$ cat src/rtl/cpu_pkg.sv
// Shared types and constants for the multicycle CPU datapath blocks.
package cpu_pkg;

    localparam int MD_WIDTH = 32;

    typedef enum logic [1:0] {
        IDLE = 2'd0,
        MULT = 2'd1,
        DIV  = 2'd2,
        DONE = 2'd3
    } md_state_t;

endpackage

$ cat src/rtl/div_step.sv
// One restoring-division iteration on unsigned magnitudes.
// The incoming remainder is always below the divisor, so it fits in WIDTH bits;
// only the shifted partial remainder needs the extra bit.
module div_step #(
    parameter int WIDTH = 32
) (
    input  logic [WIDTH-1:0] rem_in,
    input  logic [WIDTH-1:0] quo_in,
    input  logic [WIDTH-1:0] divisor,
    output logic [WIDTH-1:0] rem_out,
    output logic [WIDTH-1:0] quo_out
);

    logic [WIDTH:0]   shifted;
    logic [WIDTH-1:0] diff;
    logic             fits;

    // Shift next dividend bit in, trial subtract, keep result if it did not go negative
    always_comb begin
        shifted = {rem_in, quo_in[WIDTH-1]};
        fits    = (shifted >= {1'b0, divisor});
        // Exact when fits: the true difference is below divisor < 2^WIDTH
        diff    = shifted[WIDTH-1:0] - divisor;
        rem_out = fits ? diff : shifted[WIDTH-1:0];
        quo_out = {quo_in[WIDTH-2:0], fits};
    end

endmodule

$ cat src/rtl/mult_div.sv
// Iterative signed multiply (radix-2 Booth) / divide (restoring, sign fixup)
// producing HI/LO for mfhi/mflo and a div-by-zero pulse for exceptions.
// The acc/mq/mcand registers are shared: Booth uses {acc, mq, q_1} with
// mcand as multiplicand; divide uses acc as remainder, mq as dividend/quotient
// and mcand as divisor magnitude.
module mult_div
    import cpu_pkg::*;
#(
    parameter int WIDTH = MD_WIDTH
) (
    input  logic             clock,
    input  logic             reset,
    input  logic             mult_start,
    input  logic             div_start,
    input  logic [WIDTH-1:0] a_in,
    input  logic [WIDTH-1:0] b_in,
    output logic [WIDTH-1:0] hi_out,
    output logic [WIDTH-1:0] lo_out,
    output logic             busy,
    output logic             done,
    output logic             div_zero
);

    localparam int CW = $clog2(WIDTH) + 1;

    md_state_t        state, state_nx;
    logic [CW-1:0]    cnt;
    logic [WIDTH:0]   acc;      // one guard bit so Booth add/sub never overflows
    logic [WIDTH:0]   mcand;
    logic [WIDTH-1:0] mq;
    logic             q_1;
    logic             neg_q, neg_r, dz_q;
    logic             last;
    logic             b_zero;

    logic [WIDTH:0]   booth_sum;
    logic [WIDTH:0]   booth_acc;
    logic [WIDTH-1:0] booth_mq;
    logic [WIDTH-1:0] rem_nx, quo_nx;
    logic [WIDTH-1:0] a_mag, b_mag;

    assign last   = (cnt == CW'(WIDTH - 1));
    assign b_zero = (b_in == '0);
    assign a_mag  = a_in[WIDTH-1] ? (~a_in + 1'b1) : a_in;
    assign b_mag  = b_in[WIDTH-1] ? (~b_in + 1'b1) : b_in;

    assign busy     = (state == MULT) || (state == DIV);
    assign done     = (state == DONE);
    assign div_zero = (state == DONE) && dz_q;

    // Booth step: add/sub multiplicand per {q0, q-1}, then arithmetic shift right
    always_comb begin
        booth_sum = acc;
        case ({mq[0], q_1})
            2'b01:   booth_sum = acc + mcand;
            2'b10:   booth_sum = acc - mcand;
            default: booth_sum = acc;
        endcase
        booth_acc = {booth_sum[WIDTH], booth_sum[WIDTH:1]};
        booth_mq  = {booth_sum[0], mq[WIDTH-1:1]};
    end

    div_step #(.WIDTH(WIDTH)) u_div_step (
        .rem_in  (acc[WIDTH-1:0]),
        .quo_in  (mq),
        .divisor (mcand[WIDTH-1:0]),
        .rem_out (rem_nx),
        .quo_out (quo_nx)
    );

    // State register
    always_ff @(posedge clock) begin
        if (reset) state <= IDLE;
        else       state <= state_nx;
    end

    // Next-state: multiply wins over divide; starts outside IDLE are ignored
    always_comb begin
        state_nx = state;
        case (state)
            IDLE: begin
                if (mult_start)     state_nx = MULT;
                else if (div_start) state_nx = b_zero ? DONE : DIV;
            end
            MULT:    if (last) state_nx = DONE;
            DIV:     if (last) state_nx = DONE;
            DONE:    state_nx = IDLE;
            default: state_nx = IDLE;
        endcase
    end

    // Datapath: operand latch, per-cycle iteration, HI/LO write on completion
    always_ff @(posedge clock) begin
        if (reset) begin
            cnt    <= '0;
            acc    <= '0;
            mcand  <= '0;
            mq     <= '0;
            q_1    <= 1'b0;
            neg_q  <= 1'b0;
            neg_r  <= 1'b0;
            dz_q   <= 1'b0;
            hi_out <= '0;
            lo_out <= '0;
        end else begin
            dz_q <= 1'b0;
            case (state)
                IDLE: begin
                    cnt <= '0;
                    acc <= '0;
                    q_1 <= 1'b0;
                    if (mult_start) begin
                        mcand <= {a_in[WIDTH-1], a_in};
                        mq    <= b_in;
                    end else if (div_start) begin
                        dz_q  <= b_zero;
                        mcand <= {1'b0, b_mag};
                        mq    <= a_mag;
                        neg_q <= a_in[WIDTH-1] ^ b_in[WIDTH-1];
                        neg_r <= a_in[WIDTH-1];
                    end
                end
                MULT: begin
                    cnt <= cnt + 1'b1;
                    acc <= booth_acc;
                    mq  <= booth_mq;
                    q_1 <= mq[0];
                    if (last) begin
                        hi_out <= booth_acc[WIDTH-1:0];
                        lo_out <= booth_mq;
                    end
                end
                DIV: begin
                    cnt <= cnt + 1'b1;
                    acc <= {1'b0, rem_nx};
                    mq  <= quo_nx;
                    // Quotient truncates toward zero; remainder follows dividend sign
                    if (last) begin
                        lo_out <= neg_q ? (~quo_nx + 1'b1) : quo_nx;
                        hi_out <= neg_r ? (~rem_nx + 1'b1) : rem_nx;
                    end
                end
                default: ;
            endcase
        end
    end

endmodule

$ cat config.mk
export PLATFORM = asap7
export DESIGN_NAME = mult_div
export DESIGN_NICKNAME = d
export VERILOG_FILES = /design/src/rtl/cpu_pkg.sv /design/src/rtl/div_step.sv /design/src/rtl/mult_div.sv
export SDC_FILE = /design/constraint.sdc
export NUM_CORES = 1
export LEC_CHECK = 0
export BUFFER_PORTS_ARGS = -buffer_cell BUFx2_ASAP7_75t_R
export CAP_MARGIN = 10
export CORE_MARGIN = 0.75
export CORE_UTILIZATION = 55
export CORNER = BC
export CTS_BUF_LIST = BUFx4_ASAP7_75t_R BUFx8_ASAP7_75t_R
export DETAILED_ROUTE_END_ITERATION = 16
export PLACE_DENSITY = 0.83
export SLEW_MARGIN = 20
export SYNTH_ARGS = -nofsm -noshare
export SYNTH_HDL_FRONTEND = slang
export SYNTH_SLANG_ARGS = --single-unit
export TNS_END_PERCENT = 50
$ cat constraint.sdc
# times in ps, capacitances in fF
create_clock -name clock -period 1060 [get_ports clock]
set_input_delay 212 -clock clock [delete_from_list [all_inputs] [get_ports clock]]
set_output_delay 212 -clock clock [all_outputs]
set_load 5 [all_outputs]
$ cat asap7_excerpts/config.mk
# Excerpt of asap7/config.mk
# The design's config.mk overrides what is set with ?=.
export DONT_USE_CELLS          = *x1p*_ASAP7* *xp*_ASAP7*
export DONT_USE_CELLS          += SDF* ICG*
export IO_PLACER_H             ?= M4
export IO_PLACER_V             ?= M5
export PLACE_DENSITY ?= 0.60
export MIN_ROUTING_LAYER       ?= M2
export MIN_CLK_ROUTING_LAYER   ?= M4
export MAX_ROUTING_LAYER       ?= M7
$ cat asap7_excerpts/tech.lef
# Excerpt of asap7/lef/asap7_tech_1x_201209.lef
LAYER M2
  TYPE ROUTING ;
  DIRECTION HORIZONTAL ;
  WIDTH 0.018 ;
  PITCH 0.045 0.036 ;
END M2
LAYER M3
  TYPE ROUTING ;
  DIRECTION VERTICAL ;
  PITCH 0.036 ;
  WIDTH 0.018 ;
END M3
LAYER M4
  TYPE ROUTING ;
  DIRECTION HORIZONTAL ;
  PITCH 0.048 ;
  WIDTH 0.024 ;
END M4
LAYER M5
  TYPE ROUTING ;
  DIRECTION VERTICAL ;
  PITCH 0.048 ;
  WIDTH 0.024 ;
END M5
LAYER M6
  TYPE ROUTING ;
  DIRECTION HORIZONTAL ;
  PITCH 0.064 ;
  WIDTH 0.032 ;
END M6
LAYER M7
  TYPE ROUTING ;
  DIRECTION VERTICAL ;
  PITCH 0.064 ;
  WIDTH 0.032 ;
  TYPE ROUTING ;
  DIRECTION VERTICAL ;
END M7
# Excerpt of asap7/lef/asap7sc7p5t_28_R_1x_220121a.lef
SITE asap7sc7p5t
  CLASS CORE ;
  SIZE 0.054 BY 0.270 ;
END asap7sc7p5t
$ cat asap7_excerpts/setRC.tcl
# Excerpt of asap7/setRC.tcl
# Resistance in kohm and capacitance in fF, per um of wire. Final timing uses extracted values instead.
set_layer_rc -layer M2 -resistance 4.62311E-02 -capacitance 1.84542E-01
set_layer_rc -layer M3 -resistance 3.63251E-02 -capacitance 1.53955E-01
set_layer_rc -layer M4 -resistance 2.03083E-02 -capacitance 1.89434E-01
set_layer_rc -layer M5 -resistance 1.93005E-02 -capacitance 1.71593E-01
set_layer_rc -layer M6 -resistance 1.18619E-02 -capacitance 1.76146E-01
set_layer_rc -layer M7 -resistance 1.25311E-02 -capacitance 1.47030E-01
set_wire_rc -signal -resistance 3.23151E-02 -capacitance 1.73323E-01
set_wire_rc -clock -resistance 5.13971E-02 -capacitance 1.44549E-01
$ cat asap7_excerpts/cells.lib
/* An excerpt, not the whole library; the values are those that the flow read. It holds, for a
   selection of cell families, the type with the most instances after synthesis of the first run. It
   also covers part of the worst setup path after synthesis of the first run. Some of that path's
   arcs have their delay table, in full. Where several tables fit an arc's edges, the slowest sets
   its delay; tables that set no delay on this path are left out. Further tables are examples, with
   their first few index points only. All files have the units and conditions of the first. Other
   cells, attributes and tables are omitted. */
/* asap7/lib/NLDM/asap7sc7p5t_AO_RVT_FF_nldm_211120.lib.gz */
library (asap7sc7p5t_AO_RVT_FF_nldm_211120) {
  delay_model : table_lookup;
  capacitive_load_unit (1,ff);
  leakage_power_unit : "1pW";
  time_unit : "1ps";
  voltage_unit : "1V";
  nom_temperature : 0;
  nom_voltage : 0.77;
  operating_conditions (PVT_0P77V_0C) {
    process : 1;
    temperature : 0;
    voltage : 0.77;
  }
  power_lut_template (power_template_7x7_x1) {
    variable_1 : input_transition_time;
    variable_2 : total_output_net_capacitance;
  }
  cell (AO21x1_ASAP7_75t_R) {
    area : 0.08748;
    leakage_power () {
      value : 82.0151;
    }
    pin (Y) {
      direction : output;
      function : "(A1 * A2) + (B)";
      internal_power () {
        related_pin : "B";
        when : "(!A1 * !A2)";
        rise_power (power_template_7x7_x1) {
          index_1 ("5, 10, 20");
          index_2 ("0.72, 1.44");
          values ( \
            "0.124563, 0.130423", \
            "0.118582, 0.123404", \
            "0.11508, 0.119451" \
          );
        }
      }
    }
    pin (A1) {
      direction : input;
      capacitance : 0.620008;
      rise_capacitance : 0.620008;
      fall_capacitance : 0.611597;
    }
    pin (A2) {
      direction : input;
      capacitance : 0.634173;
      rise_capacitance : 0.634173;
      fall_capacitance : 0.634001;
    }
    pin (B) {
      direction : input;
      capacitance : 0.634463;
      rise_capacitance : 0.626818;
      fall_capacitance : 0.634463;
    }
  }
}
/* asap7/lib/NLDM/asap7sc7p5t_INVBUF_RVT_FF_nldm_220122.lib.gz */
library (asap7sc7p5t_INVBUF_RVT_FF_nldm_211120) {
  cell (BUFx2_ASAP7_75t_R) {
    area : 0.0729;
    leakage_power () {
      value : 86.9786;
    }
    pin (Y) {
      direction : output;
      function : "A";
    }
    pin (A) {
      direction : input;
      capacitance : 0.577042;
      rise_capacitance : 0.577042;
      fall_capacitance : 0.576706;
    }
  }
}
/* asap7/lib/NLDM/asap7sc7p5t_OA_RVT_FF_nldm_211120.lib.gz */
library (asap7sc7p5t_OA_RVT_FF_nldm_211120) {
  lu_table_template (delay_template_7x7_x1) {
    variable_1 : input_net_transition;
    variable_2 : total_output_net_capacitance;
  }
  cell (OA211x2_ASAP7_75t_R) {
    area : 0.11664;
    pin (Y) {
      direction : output;
      function : "(A1 * B * C) + (A2 * B * C)";
      timing () {
        related_pin : "B";
        timing_sense : positive_unate;
        timing_type : combinational;
        when : "(A1 * A2 * C)";
        cell_fall (delay_template_7x7_x1) {
          index_1 ("5, 10, 20, 40, 80, 160, 320");
          index_2 ("1.44, 2.88, 5.76, 11.52, 23.04, 46.08, 92.16");
          values ( \
            "25.5709, 28.4498, 33.0229, 40.6906, 54.6497, 81.6411, 135.344", \
            "27.1545, 30.0301, 34.6137, 42.2793, 56.2518, 83.2508, 136.919", \
            "30.2822, 33.1619, 37.7473, 45.4664, 59.4371, 86.4662, 140.152", \
            "37.2423, 40.0897, 44.6696, 52.339, 66.1468, 93.1346, 146.809", \
            "48.6831, 51.7503, 56.5542, 64.3494, 78.3568, 105.297, 158.872", \
            "65.2794, 68.6959, 73.9071, 82.1731, 96.3258, 123.216, 176.919", \
            "90.0987, 93.9446, 99.7867, 108.586, 123.282, 150.49, 204.032" \
          );
        }
      }
    }
    pin (A1) {
      direction : input;
      capacitance : 0.541166;
      rise_capacitance : 0.536639;
      fall_capacitance : 0.541166;
    }
    pin (A2) {
      direction : input;
      capacitance : 0.570419;
      rise_capacitance : 0.570067;
      fall_capacitance : 0.570419;
    }
    pin (B) {
      direction : input;
      capacitance : 0.437017;
      rise_capacitance : 0.437017;
      fall_capacitance : 0.430291;
    }
    pin (C) {
      direction : input;
      capacitance : 0.447261;
      rise_capacitance : 0.447261;
      fall_capacitance : 0.439142;
    }
  }
}
/* asap7/lib/NLDM/asap7sc7p5t_SIMPLE_RVT_FF_nldm_211120.lib.gz */
library (asap7sc7p5t_SIMPLE_RVT_FF_nldm_250407) {
  lu_table_template (delay_template_7x7) {
    variable_1 : input_net_transition;
    variable_2 : total_output_net_capacitance;
  }
  power_lut_template (power_template_7x7) {
    variable_1 : input_transition_time;
    variable_2 : total_output_net_capacitance;
  }
  cell (AND2x2_ASAP7_75t_R) {
    area : 0.08748;
    cell_leakage_power : 91.3895;
    leakage_power () {
      value : 91.3895;
    }
    pin (Y) {
      direction : output;
      function : "(A * B)";
    }
    pin (A) {
      direction : input;
      capacitance : 0.565527;
      rise_capacitance : 0.565527;
      fall_capacitance : 0.554236;
    }
    pin (B) {
      direction : input;
      capacitance : 0.577011;
      rise_capacitance : 0.576139;
      fall_capacitance : 0.577011;
    }
  }
  cell (NAND2x1_ASAP7_75t_R) {
    area : 0.08748;
    pin (Y) {
      direction : output;
      function : "(!A) + (!B)";
      timing () {
        related_pin : "B";
        timing_sense : negative_unate;
        timing_type : combinational;
        cell_rise (delay_template_7x7) {
          index_1 ("5, 10, 20, 40, 80, 160, 320");
          index_2 ("0.72, 1.44, 2.88, 5.76, 11.52, 23.04, 46.08");
          values ( \
            "6.22961, 8.31209, 12.2772, 19.9626, 35.14, 65.3641, 125.764", \
            "7.80387, 9.91639, 13.8902, 21.6295, 36.8554, 67.1283, 127.512", \
            "10.0462, 12.84, 17.2648, 25.0184, 40.2995, 70.6058, 131.058", \
            "13.3297, 16.99, 22.7989, 31.8865, 47.2529, 77.6117, 138.115", \
            "18.2496, 23.0692, 30.6842, 42.7136, 61.0688, 91.7357, 152.261", \
            "25.8527, 32.0535, 42.1948, 58.0262, 82.2779, 119.461, 180.477", \
            "38.1517, 46.3585, 59.5284, 80.5217, 112.785, 161.697, 236.168" \
          );
        }
      }
    }
    pin (A) {
      direction : input;
      capacitance : 1.07898;
      rise_capacitance : 1.07898;
      fall_capacitance : 1.04531;
    }
    pin (B) {
      direction : input;
      capacitance : 1.08055;
      rise_capacitance : 1.07894;
      fall_capacitance : 1.08055;
    }
  }
  cell (OR5x1_ASAP7_75t_R) {
    area : 0.11664;
    pin (Y) {
      direction : output;
      function : "(A) + (B) + (C) + (D) + (E)";
      timing () {
        related_pin : "D";
        timing_sense : positive_unate;
        timing_type : combinational;
        cell_fall (delay_template_7x7) {
          index_1 ("5, 10, 20, 40, 80, 160, 320");
          index_2 ("0.72, 1.44, 2.88, 5.76, 11.52, 23.04, 46.08");
          values ( \
            "31.0154, 34.1902, 39.3472, 47.8413, 62.5728, 89.858, 143.277", \
            "31.9488, 35.1254, 40.2692, 48.7728, 63.4906, 90.7866, 144.206", \
            "33.6021, 36.7786, 41.9195, 50.4247, 65.15, 92.4509, 145.871", \
            "36.3921, 39.5975, 44.7668, 53.2798, 68.0244, 95.3381, 148.739", \
            "40.2084, 43.5131, 48.8743, 57.6098, 72.5667, 99.9795, 153.383", \
            "46.3699, 49.8347, 55.3851, 64.3203, 79.5006, 107.21, 160.851", \
            "57.3596, 61.1592, 67.1435, 76.5934, 92.1576, 120.086, 173.673" \
          );
        }
      }
    }
    pin (A) {
      direction : input;
      capacitance : 0.56734;
      rise_capacitance : 0.56734;
      fall_capacitance : 0.565436;
    }
    pin (B) {
      direction : input;
      capacitance : 0.522478;
      rise_capacitance : 0.511084;
      fall_capacitance : 0.522478;
    }
    pin (C) {
      direction : input;
      capacitance : 0.520474;
      rise_capacitance : 0.508527;
      fall_capacitance : 0.520474;
    }
    pin (D) {
      direction : input;
      capacitance : 0.52088;
      rise_capacitance : 0.508005;
      fall_capacitance : 0.52088;
    }
    pin (E) {
      direction : input;
      capacitance : 0.561649;
      rise_capacitance : 0.547954;
      fall_capacitance : 0.561649;
    }
  }
  cell (XNOR2x2_ASAP7_75t_R) {
    area : 0.16038;
    cell_leakage_power : 154.365;
    leakage_power () {
      value : 154.365;
    }
    pin (Y) {
      direction : output;
      function : "(A * B) + (!A * !B)";
      internal_power () {
        related_pin : "B";
        rise_power (power_template_7x7) {
          index_1 ("5, 10");
          index_2 ("1.44, 2.88");
          values ( \
            "1.28126, 1.30148", \
            "1.26902, 1.28803" \
          );
        }
      }
    }
    pin (A) {
      direction : input;
      capacitance : 1.08224;
      rise_capacitance : 1.07583;
      fall_capacitance : 1.08224;
    }
    pin (B) {
      direction : input;
      capacitance : 1.01434;
      rise_capacitance : 1.01434;
      fall_capacitance : 0.918217;
    }
  }
}
======== The excerpt's cells in the synthesized netlist of the first run ========
cells by type
  cell type                      number  total area (um^2)
  BUFx2                          226     16.475
  XNOR2x2                        212     34.001
  AO21x1                         209     18.283
  AND2x2                         197     17.234
  OA211x2                        176     20.529
  NAND2x1                        168     14.697
  OR5x1                          17      1.983
  types not in the excerpt (39)  1508    195.707
  all cells                      2713    318.908

======== Slew, load and delay along the worst setup path after synthesis of the first run ========
Ideal clock, no wire load.
launch
  path kind ............................... input-to-reg
  arrival at the input port ............... 212.0 ps
arcs
  cell type  timing arc  edge in and out  slew at the input (ps)  fanout  load (fF)  arc delay (ps)
  OR5x1      E -> Y      fall -> fall     0.0                     4       2.39       37.2
  OR5x1      D -> Y      fall -> fall     20.1                    5       3.58       44.0
  OR5x1      E -> Y      fall -> fall     25.9                    5       3.58       44.9
  OR5x1      E -> Y      fall -> fall     26.0                    3       1.87       39.2
  OR3x2      C -> Y      fall -> fall     17.5                    5       3.64       30.8
  OR4x2      D -> Y      fall -> fall     15.8                    3       2.37       35.4
  OR3x2      C -> Y      fall -> fall     14.5                    3       1.87       27.0
  OR3x2      C -> Y      fall -> fall     11.3                    5       3.49       29.4
  NAND2x1    B -> Y      fall -> rise     15.4                    1       1.01       10.0
  XNOR2x2    B -> Y      rise -> fall     12.7                    1       0.65       24.8
  OA21x2     A2 -> Y     fall -> fall     6.6                     1       0.65       16.0
  OR3x1      C -> Y      fall -> fall     6.3                     1       0.43       18.9
  OA211x2    B -> Y      fall -> fall     7.2                     1       0.62       24.6
end of the path
  data arrival time ....................... 594.4 ps
  required time ........................... 1049.9 ps
  slack ................................... 455.6 ps

==> run_results.csv, run 1 <==
group,metric,value,unit
detailed_routing,via_count,27540,
timing,worst_slew_pin_slew,235.8,ps
worst_setup_path,r2r-start,"mq[0]",
timing,whs,40.76,ps
timing,slew_viol_final,0,
synth,synthFlopType,"DFFHQNx1",
die,ios,135,
outcome,status,"finished clean",
global_routing,grt_pass1_vias,23380,
synth,synth-seq-area-share,15.91,%
detailed_routing,wl_per_cell,3.165,um
worst_setup_path,path_buf_inv,4,
worst_setup_path,crit_type,"reg -> out",
clocking,postCtsSetupBuffers,0,
clocking,cts_sinks,174,
finish,syn2layout_area_growth,1.879,%
timing,relSlewSlack,26.31,%
synth,yosys.area.top_type_share,15.91,%
worst_setup_path,worstPathArrival,378,ps
clocking,postCtsHoldBufs,0,
die,core,571.0,um2
die,fp.dieH,25.58,um
worst_setup_path,rr_worst_depth,13,
synth,synth_area_per_cell,0.1175,um2
placement,postPlaceCellArea,318.1,um2
worst_setup_path,path_max_fanout,41,
placement,place_ws,418.4,ps
hold_path,min-delay-start,"hi_out[7]",
timing,final_hold_viol_count,0,
clocking,ctsResizeCount,0,
synth,synthesis.nets,2783,
timing,fmax,1695,MHz
clocking,clk_latency,53,ps
worst_setup_path,cp-start-kind,"register",
finish,drive_gt1_share,41.54,%
worst_setup_path,critPathTopFamily,"buffers and inverters",
synth,synth_area,318.9,um2
die,die_x,25.58,um
power_and_ir_drop,p_per_area,4662,nW/um2
synth,synthTopCellsByArea,"DFFHQNx1 16%, XNOR2x2 11%, OA211x2 6.4%",
placement,place.gp.congestion,0.6732,
clocking,path_clk_slew,20,ps
worst_setup_path,max_stage_delay,60,ps
global_routing,grt_start_max_net_pins,81,
clocking,cts_tree,"built",
clocking,cts_buffers,17,
timing,finalSetupTns,0,ps
finish,nets,2722,
worst_setup_path,end_kind,"output port",
global_routing,grt_pass1_wl,13.13,mm
die,floorplan.rows,88,
synth,yosysTopAreaCell,"DFFHQNx1",
detailed_routing,vias_per_cell,9.694,
timing,finalCritPeriodShare,55.65,%
detailed_routing,drtPass1Iterations,6,
finish,n_antenna_cell,0,
synth,async_reset_ff_share,0,%
global_routing,track_usage,15.99,%
clocking,cts_root_buffer,"BUFx8",
detailed_routing,wl,8.993,mm
finish,layoutNonFillerInstCount,2841,
finish,final_cell_mix,"212 x XNOR2x2, 209 x AO21x1, 197 x AND2x2",
placement,hpwlAfterDp,6.879,mm
global_routing,overflow,0,
worst_setup_path,cpMostUsedCell,"INVx1",
die,start_util,55.86,%
timing,finalCriticalPeriod,589.8,ps
worst_setup_path,critPathSlowestCell,"INVx1",
detailed_routing,ant_nets,0,
die,dieArea,654.3,um2
worst_setup_path,timing.reg2reg.setup_slack,477,ps
synth,synth_seq_cells,174,
clocking,cts_htree_levels,4,
clocking,clock_path_buffers,2,
finish,final_common_cell,"XNOR2x2",
placement,dp_cells,2805,
synth,synthCells,2713,
synth,yosysWarnings,1,
hold_path,holdPathStages,1,
detailed_routing,drt-initial-drc-count,856,
timing,fin_skew,5.806,ps
timing,setup_viol,0,
timing,fin_ws,470.2,ps
power_and_ir_drop,power_leakage,228.8,nW
synth,ys_types,46,
power_and_ir_drop,ir_drop,1.681,mV
finish,design_area,324.9,um2
placement,io_buffers,134,
run,maxCapViolations,0,
worst_setup_path,r2r-end,"hi_out[28]",
hold_path,min_to,"hi_out[7]",
detailed_routing,drc,0,
hold_path,min_path_type,"reg -> reg",
worst_setup_path,path_cells,"BUFx3 -> INVx1 -> NAND2x2 -> AND2x2 -> INVx1 -> BUFx2",
timing,rsz0062_at_grt,"false",
worst_setup_path,crit_required,848,ps
stage by stage:
stage                     total power (W)  util (%)
final                            0.001515     56.90
after global routing             0.001541     56.90
after CTS                        0.001490     56.75
after detailed placement         0.001293     55.71
after global placement           0.001282     55.71
after floorplan                  0.001194         -
state kept, by name, summed over array words and instances, names as in the netlist:
register and flops:
mcand 33, dz_q 1, cnt 6, lo_out 32, state 2, hi_out 32
q_1 1, acc 33, mq 32, neg_r 1, neg_q 1
how the worst max path moves through the flow:
stage	from	end	slack [ps]	depth (start not counted)
6_report	state[1]	busy	470	6
5_1_grt	state[1]	busy	456	6
4_1_cts	state[1]	busy	470	6
3_5_place_dp	a_in[0]	mq[27]	418	14
3_3_place_gp	a_in[0]	mq[27]	421	14
2_1_floorplan	a_in[4]	mq[27]	456	13
metal layers:
metal | GRT usage [%] | vias up | wire length, um
M1 | - | 9705 | -
M2 | 36.42 | 14660 | 2793
M3 | 32.09 | 2870 | 4291
M4 | 5.935 | 284 | 1592
M5 | 2.994 | 16 | 278
M6 | 0.2338 | 6 | 31
M7 | 0.08613 | - | 5
cell families (layout without fill, tap and decap cells):
kind of cell	count (synthesis)	in the layout	synth area share (%)
buffers and inverters	420	372	7.877
XOR/XNOR	244	244	12.28
adder cells (fa/ha/maj)	37	37	1.568
AND/OR/NAND/NOR	925	925	27.01
AO/OA/AOI/OAI	913	913	35.36
flip-flops	174	174	15.91
cells in the mapped netlist (all sizes together) (46+ instances only):
cell / instances
AND2: 197
AND3: 134
AND4: 57
AO21: 209
AO221: 46
AOI21: 58
AOI211: 74
BUF: 229
DFFHQN: 174
INV: 191
NAND2: 168
NOR2: 75
OA21: 134
OA211: 176
OR2: 60
OR3: 130
XNOR2: 212
power by group:
group	total (W)	internal [W]	switching (W)
clock network	0.000206	0.0000899	0.000116
logic	0.000964	0.000472	0.000492
registers	0.000344	0.000276	0.0000677
total	0.00151	0.000838	0.000676
final cells by class:
class,instances,area (um2)
Sequential cell,174,50.74
Inverter,191,8.369
Multi-Input combinational cell,2119,243.1
Clock buffer,18,3.149
Clock inverter,14,2.770
Timing Repair Buffer,149,11.63
Fill cell,2798,246.1
Tap cell,176,5.132
Power figures use the tool's default switching activity.
==> run 2: changes to the inputs <==
==> constraint.sdc (replaced) <==
# times in ps, capacitances in fF
create_clock -name clock -period 590 [get_ports clock]
set_input_delay 118 -clock clock [delete_from_list [all_inputs] [get_ports clock]]
set_output_delay 118 -clock clock [all_outputs]
set_load 5 [all_outputs]
==> run_results.csv, run 2 (synthesis results as in run 1) <==
group,metric,value,unit
clocking,clock_path_buffers,2,
timing,setup_viol,0,
run,maxCapViolations,0,
worst_setup_path,r2r-end,"hi_out[22]",
placement,place_ws,42.79,ps
placement,hpwlAfterDp,6.988,mm
global_routing,grt_pass1_vias,23400,
worst_setup_path,crit_required,638,ps
clocking,clk_latency,53,ps
clocking,cts_buffers,17,
timing,finalCritPeriodShare,83.44,%
die,floorplan.rows,88,
clocking,postCtsHoldBufs,0,
worst_setup_path,r2r-start,"mcand[6]",
finish,seq_area,50.74,um2
worst_setup_path,critPathSlowestCell,"OR5x1",
finish,n_antenna_cell,0,
timing,finalSetupTns,0,ps
die,dieArea,654.3,um2
finish,final_cell_mix,"212 x XNOR2x2, 209 x AO21x1, 197 x AND2x2",
detailed_routing,wl_per_cell,3.150,um
finish,multi_input_area,243.1,um2
detailed_routing,vias_per_cell,9.553,
die,die_x,25.58,um
worst_setup_path,path_max_fanout,6,
worst_setup_path,crit_type,"in -> reg",
clocking,postCtsSetupBuffers,0,
worst_setup_path,cp-start-kind,"input port",
clocking,cts_sinks,174,
clocking,cts_tree,"built",
die,start_util,55.86,%
worst_setup_path,rr_worst_depth,13,
die,core,571.0,um2
global_routing,grt_start_max_net_pins,95,
outcome,status,"finished clean",
timing,rsz0062_at_grt,"false",
finish,final_common_cell,"XNOR2x2",
die,ios,135,
worst_setup_path,max_stage_delay,47,ps
detailed_routing,via_count,27330,
worst_setup_path,end_kind,"register",
power_and_ir_drop,ir_drop,3.332,mV
detailed_routing,drc,0,
timing,final_hold_viol_count,0,
global_routing,overflow,0,
hold_path,min_path_type,"reg -> reg",
placement,place.gp.congestion,0.6806,
global_routing,track_usage,16.05,%
finish,top_regs,"acc x33, mcand x33",
detailed_routing,drtPass1Iterations,5,
worst_setup_path,path_buf_inv,1,
timing,slew_viol_final,0,
die,fp.dieH,25.58,um
hold_path,holdPathStages,1,
detailed_routing,drt-initial-drc-count,932,
clocking,cts_htree_levels,4,
timing,fin_skew,5.473,ps
timing,finalCriticalPeriod,492.3,ps
power_and_ir_drop,power_leakage,229.6,nW
hold_path,min-delay-start,"hi_out[7]",
finish,drive_gt1_share,41.97,%
worst_setup_path,worstPathArrival,540,ps
clocking,ctsResizeCount,0,
clocking,path_clk_slew,17,ps
clocking,cts_root_buffer,"BUFx8",
hold_path,min_to,"hi_out[7]",
power_and_ir_drop,p_per_area,8320,nW/um2
finish,layoutNonFillerInstCount,2861,
placement,io_buffers,134,
timing,fin_ws,97.69,ps
detailed_routing,wl_m3,4.230,mm
timing,fmax,2031,MHz
worst_setup_path,timing.reg2reg.setup_slack,100,ps
timing,relSlewSlack,19.53,%
placement,dp_cells,2829,
worst_setup_path,critPathTopFamily,"simple AND/OR/NAND/NOR gates",
detailed_routing,m4_wirelength,1.640,mm
global_routing,grt_pass1_wl,13.17,mm
worst_setup_path,cpMostUsedCell,"OR5x1",
worst_setup_path,path_cells,"BUFx2 -> OR5x1 -> OR5x1 -> OR5x1 -> OR5x1 -> OR3x2 -> OR4x2 -> OR3x2 -> OR3x2 -> NAND2x1 -> XNOR2x2 -> OA21x2 -> OR3x1 -> OA211x2",
finish,syn2layout_area_growth,1.943,%
timing,worst_slew_pin_slew,257.5,ps
finish,fill_cells,2773,
finish,nets,2742,
detailed_routing,ant_nets,0,
detailed_routing,wl_m2,2.821,mm
detailed_routing,wl,9.013,mm
## run 2: changes by cell type in the layout (fill, tap and decap cells not counted), sizes merged
cell	change
INV	+1
CKINVDC	-4
BUF	+23
## run 2: per-layer routing
layer  global-route usage, %  share of wire (%)  vias to the layer above
M3                     31.44                 47                     2705
M7                    0.1895               0.13                        -
M5                     2.926                3.2                       14
M6                    0.2435               0.26                        2
M1                         -                  -                     9745
M4                     6.908                 18                      316
M2                     36.58                 31                    14550
## run 2: through the flow
step	util [%]	total power [W]	hold slack (ps)	cell area (um2)
floorplan	-	0.002145	39.04	318.9
global placement	56.12	0.002311	40.32	320.4
detailed placement	56.12	0.002334	40.08	320.4
CTS	56.94	0.002663	40.85	325.1
global route	56.94	0.002753	41.27	325.1
finish	56.94	0.002705	40.75	325.1
## run 2: worst max path at each step
stage,from,endpoint,cells after the start
after CTS,a_in[0],mq[27],14
after global routing,a_in[0],mq[27],14
after global placement,a_in[0],mq[27],14
after detailed placement,a_in[0],mq[27],14
after floorplan,a_in[4],mq[27],13
final,a_in[0],mq[27],14
## run 2: final cells by class
type                       count  share of cell area (%)
clock buffer                  21                   1.063
timing repair buffer         169                   4.018
sequential                   174                   15.61
inverter                     191                   2.574
tap                          176                   1.579
clock inverter                11                  0.3812
multi-input combinational   2119                   74.78
## run 2: report_power, final
part,switching (W),internal (W)
sequential,0.000101,0.000497
clock,0.000182,0.000162
combinational,0.000913,0.000851
==> run 3: changes to the inputs <==
==> constraint.sdc (replaced) <==
# times in ps, capacitances in fF
create_clock -name clock -period 490 [get_ports clock]
set_input_delay 98 -clock clock [delete_from_list [all_inputs] [get_ports clock]]
set_output_delay 98 -clock clock [all_outputs]
set_load 5 [all_outputs]
==> run_results.csv, run 3 (synthesis results as in run 1) <==
group,metric,value,unit
timing,rsz0062_at_grt,"false",
clocking,clk_latency,53,ps
power_and_ir_drop,p_clk_share,13.2,%
worst_setup_path,end_kind,"register",
die,ios,135,
outcome,status,"finished clean",
detailed_routing,drt-initial-drc-count,987,
finish,nets,2812,
die,start_util,55.86,%
die,core,571.0,um2
timing,fmax,2171,MHz
timing,fin_skew,5.050,ps
clocking,cts_root_buffer,"BUFx8",
global_routing,overflow,0,
clocking,cts_tree,"built",
timing,relSlewSlack,36.26,%
die,dieArea,654.3,um2
finish,top_regs,"acc x33, mcand x33",
global_routing,grt_start_max_net_pins,95,
timing,slew_viol_final,0,
die,floorplan.rows,88,
power_and_ir_drop,power_leakage,238.1,nW
worst_setup_path,crit_type,"reg -> reg",
timing,setup_viol,0,
finish,drive_gt1_share,43.45,%
clocking,cts_sinks,174,
die,fp.dieH,25.58,um
clocking,clock_path_buffers,2,
clocking,ctsResizeCount,0,
hold_path,min_path_type,"reg -> reg",
detailed_routing,wl_per_cell,3.153,um
timing,final_hold_viol_count,0,
die,die_x,25.58,um
global_routing,track_usage,16.49,%
placement,io_buffers,134,
power_and_ir_drop,ir_drop,3.844,mV
worst_setup_path,crit_required,533,ps
power_and_ir_drop,intPower,0.001855,W
detailed_routing,drtPass1Iterations,7,
placement,hpwlAfterDp,7.150,mm
finish,final_common_cell,"XNOR2x2",
timing,finalCritPeriodShare,94.00,%
worst_setup_path,path_max_fanout,7,
finish,n_antenna_cell,0,
detailed_routing,vias_per_cell,9.519,
power_and_ir_drop,p_per_area,9996,nW/um2
finish,fin_util,58.07,%
placement,place.gp.congestion,0.6612,
timing,worst_slew_pin_slew,204.0,ps
detailed_routing,via_count,27900,
global_routing,grt_pass1_vias,23980,
worst_setup_path,cp-start-kind,"register",
detailed_routing,ant_nets,0,
clocking,cts_htree_levels,4,
clocking,postCtsSetupBuffers,0,
power_and_ir_drop,seqPwrFrac,20.8,%
worst_setup_path,worstPathArrival,503,ps
clocking,postCtsHoldBufs,0,
clocking,path_clk_slew,16,ps
timing,finalSetupTns,0,ps
timing,finalCriticalPeriod,460.6,ps
power_and_ir_drop,switching_share,44.03,%
run,maxCapViolations,0,
power_and_ir_drop,combPwrFrac,66.0,%
finish,final_cell_mix,"212 x XNOR2x2, 209 x AO21x1, 197 x AND2x2",
clocking,cts_buffers,17,
detailed_routing,wl,9.242,mm
power_and_ir_drop,p_sw,0.001459,W
global_routing,grt_pass1_wl,13.53,mm
finish,syn2layout_area_growth,3.959,%
detailed_routing,drc,0,
[run 3: metal layers]
| metal | wire [um] | track usage, % |
|---|---|---|
| M2 | 2807 | 37.51 |
| M3 | 4246 | 31.74 |
| M4 | 1844 | 7.809 |
| M5 | 339 | 3.467 |
| M6 | 4 | 0 |
| M7 | 0 | 0 |
[run 3: critical path, cell delays in order, from the launching register on]
cell      delay [ps]
DFFHQNx1          55
INVx1             25
AND2x2            24
FAx1              20
MAJx2             28
MAJx2             22
AO21x1            33
AND2x2            32
OA21x2            21
OA21x2            17
OR4x1             42
AOI221x1          36
AND4x1            29
OA211x2           20
XOR2x2            24
OA211x2           18
[run 3: per-stage QoR]
| stage | area [um2] | hold WS (ps) | instances | total power [W] | setup WS (ps) |
|---|---|---|---|---|---|
| 6_report | 331.5 | 40.69 | 2931 | 0.003314 | 29.38 |
| 4_1_cts | 331.5 | 40.89 | 2931 | 0.003262 | 39.18 |
| 2_1_floorplan | 318.9 | 39.04 | 2713 | 0.002583 | 4.211 |
| 5_1_grt | 331.5 | 42.00 | 2931 | 0.003372 | 20.01 |
| 3_3_place_gp | 326.6 | 40.36 | 2899 | 0.002815 | 4.618 |
| 3_5_place_dp | 326.6 | 40.40 | 2899 | 0.002842 | 0.5607 |
[run 3: path summary, 6_finish.rpt]
| check | startpoint | slack [ps] | to | depth (start not counted) |
|---|---|---|---|---|
| hold / removal | hi_out[0] | 41 | hi_out[0] | 1 |
| hold reg to reg | hi_out[0] | 41 | hi_out[0] | 1 |
| setup reg to reg | mcand[0] | 29 | hi_out[30] | 15 |
| setup / recovery | mcand[0] | 29 | hi_out[30] | 15 |
[run 3: final cells by class]
type / count / area [um2]
Multi-Input combinational cell: 2119 / 243.1
Fill cell: 2755 / 239.4
Sequential cell: 174 / 50.74
Timing Repair Buffer: 239 / 19.25
Inverter: 191 / 8.369
Tap cell: 176 / 5.132
Clock buffer: 22 / 3.776
Clock inverter: 10 / 1.166
[run 3: power groups by stage]
stage / logic [W] / clock network (W) / registers, W
final: 0.00219 / 0.000437 / 0.000689
after detailed placement: 0.00214 / 0 / 0.000702
after CTS: 0.00215 / 0.000432 / 0.000685
after global routing: 0.00224 / 0.000446 / 0.000689
after floorplan: 0.00194 / 0 / 0.000647
after global placement: 0.00211 / 0 / 0.000701
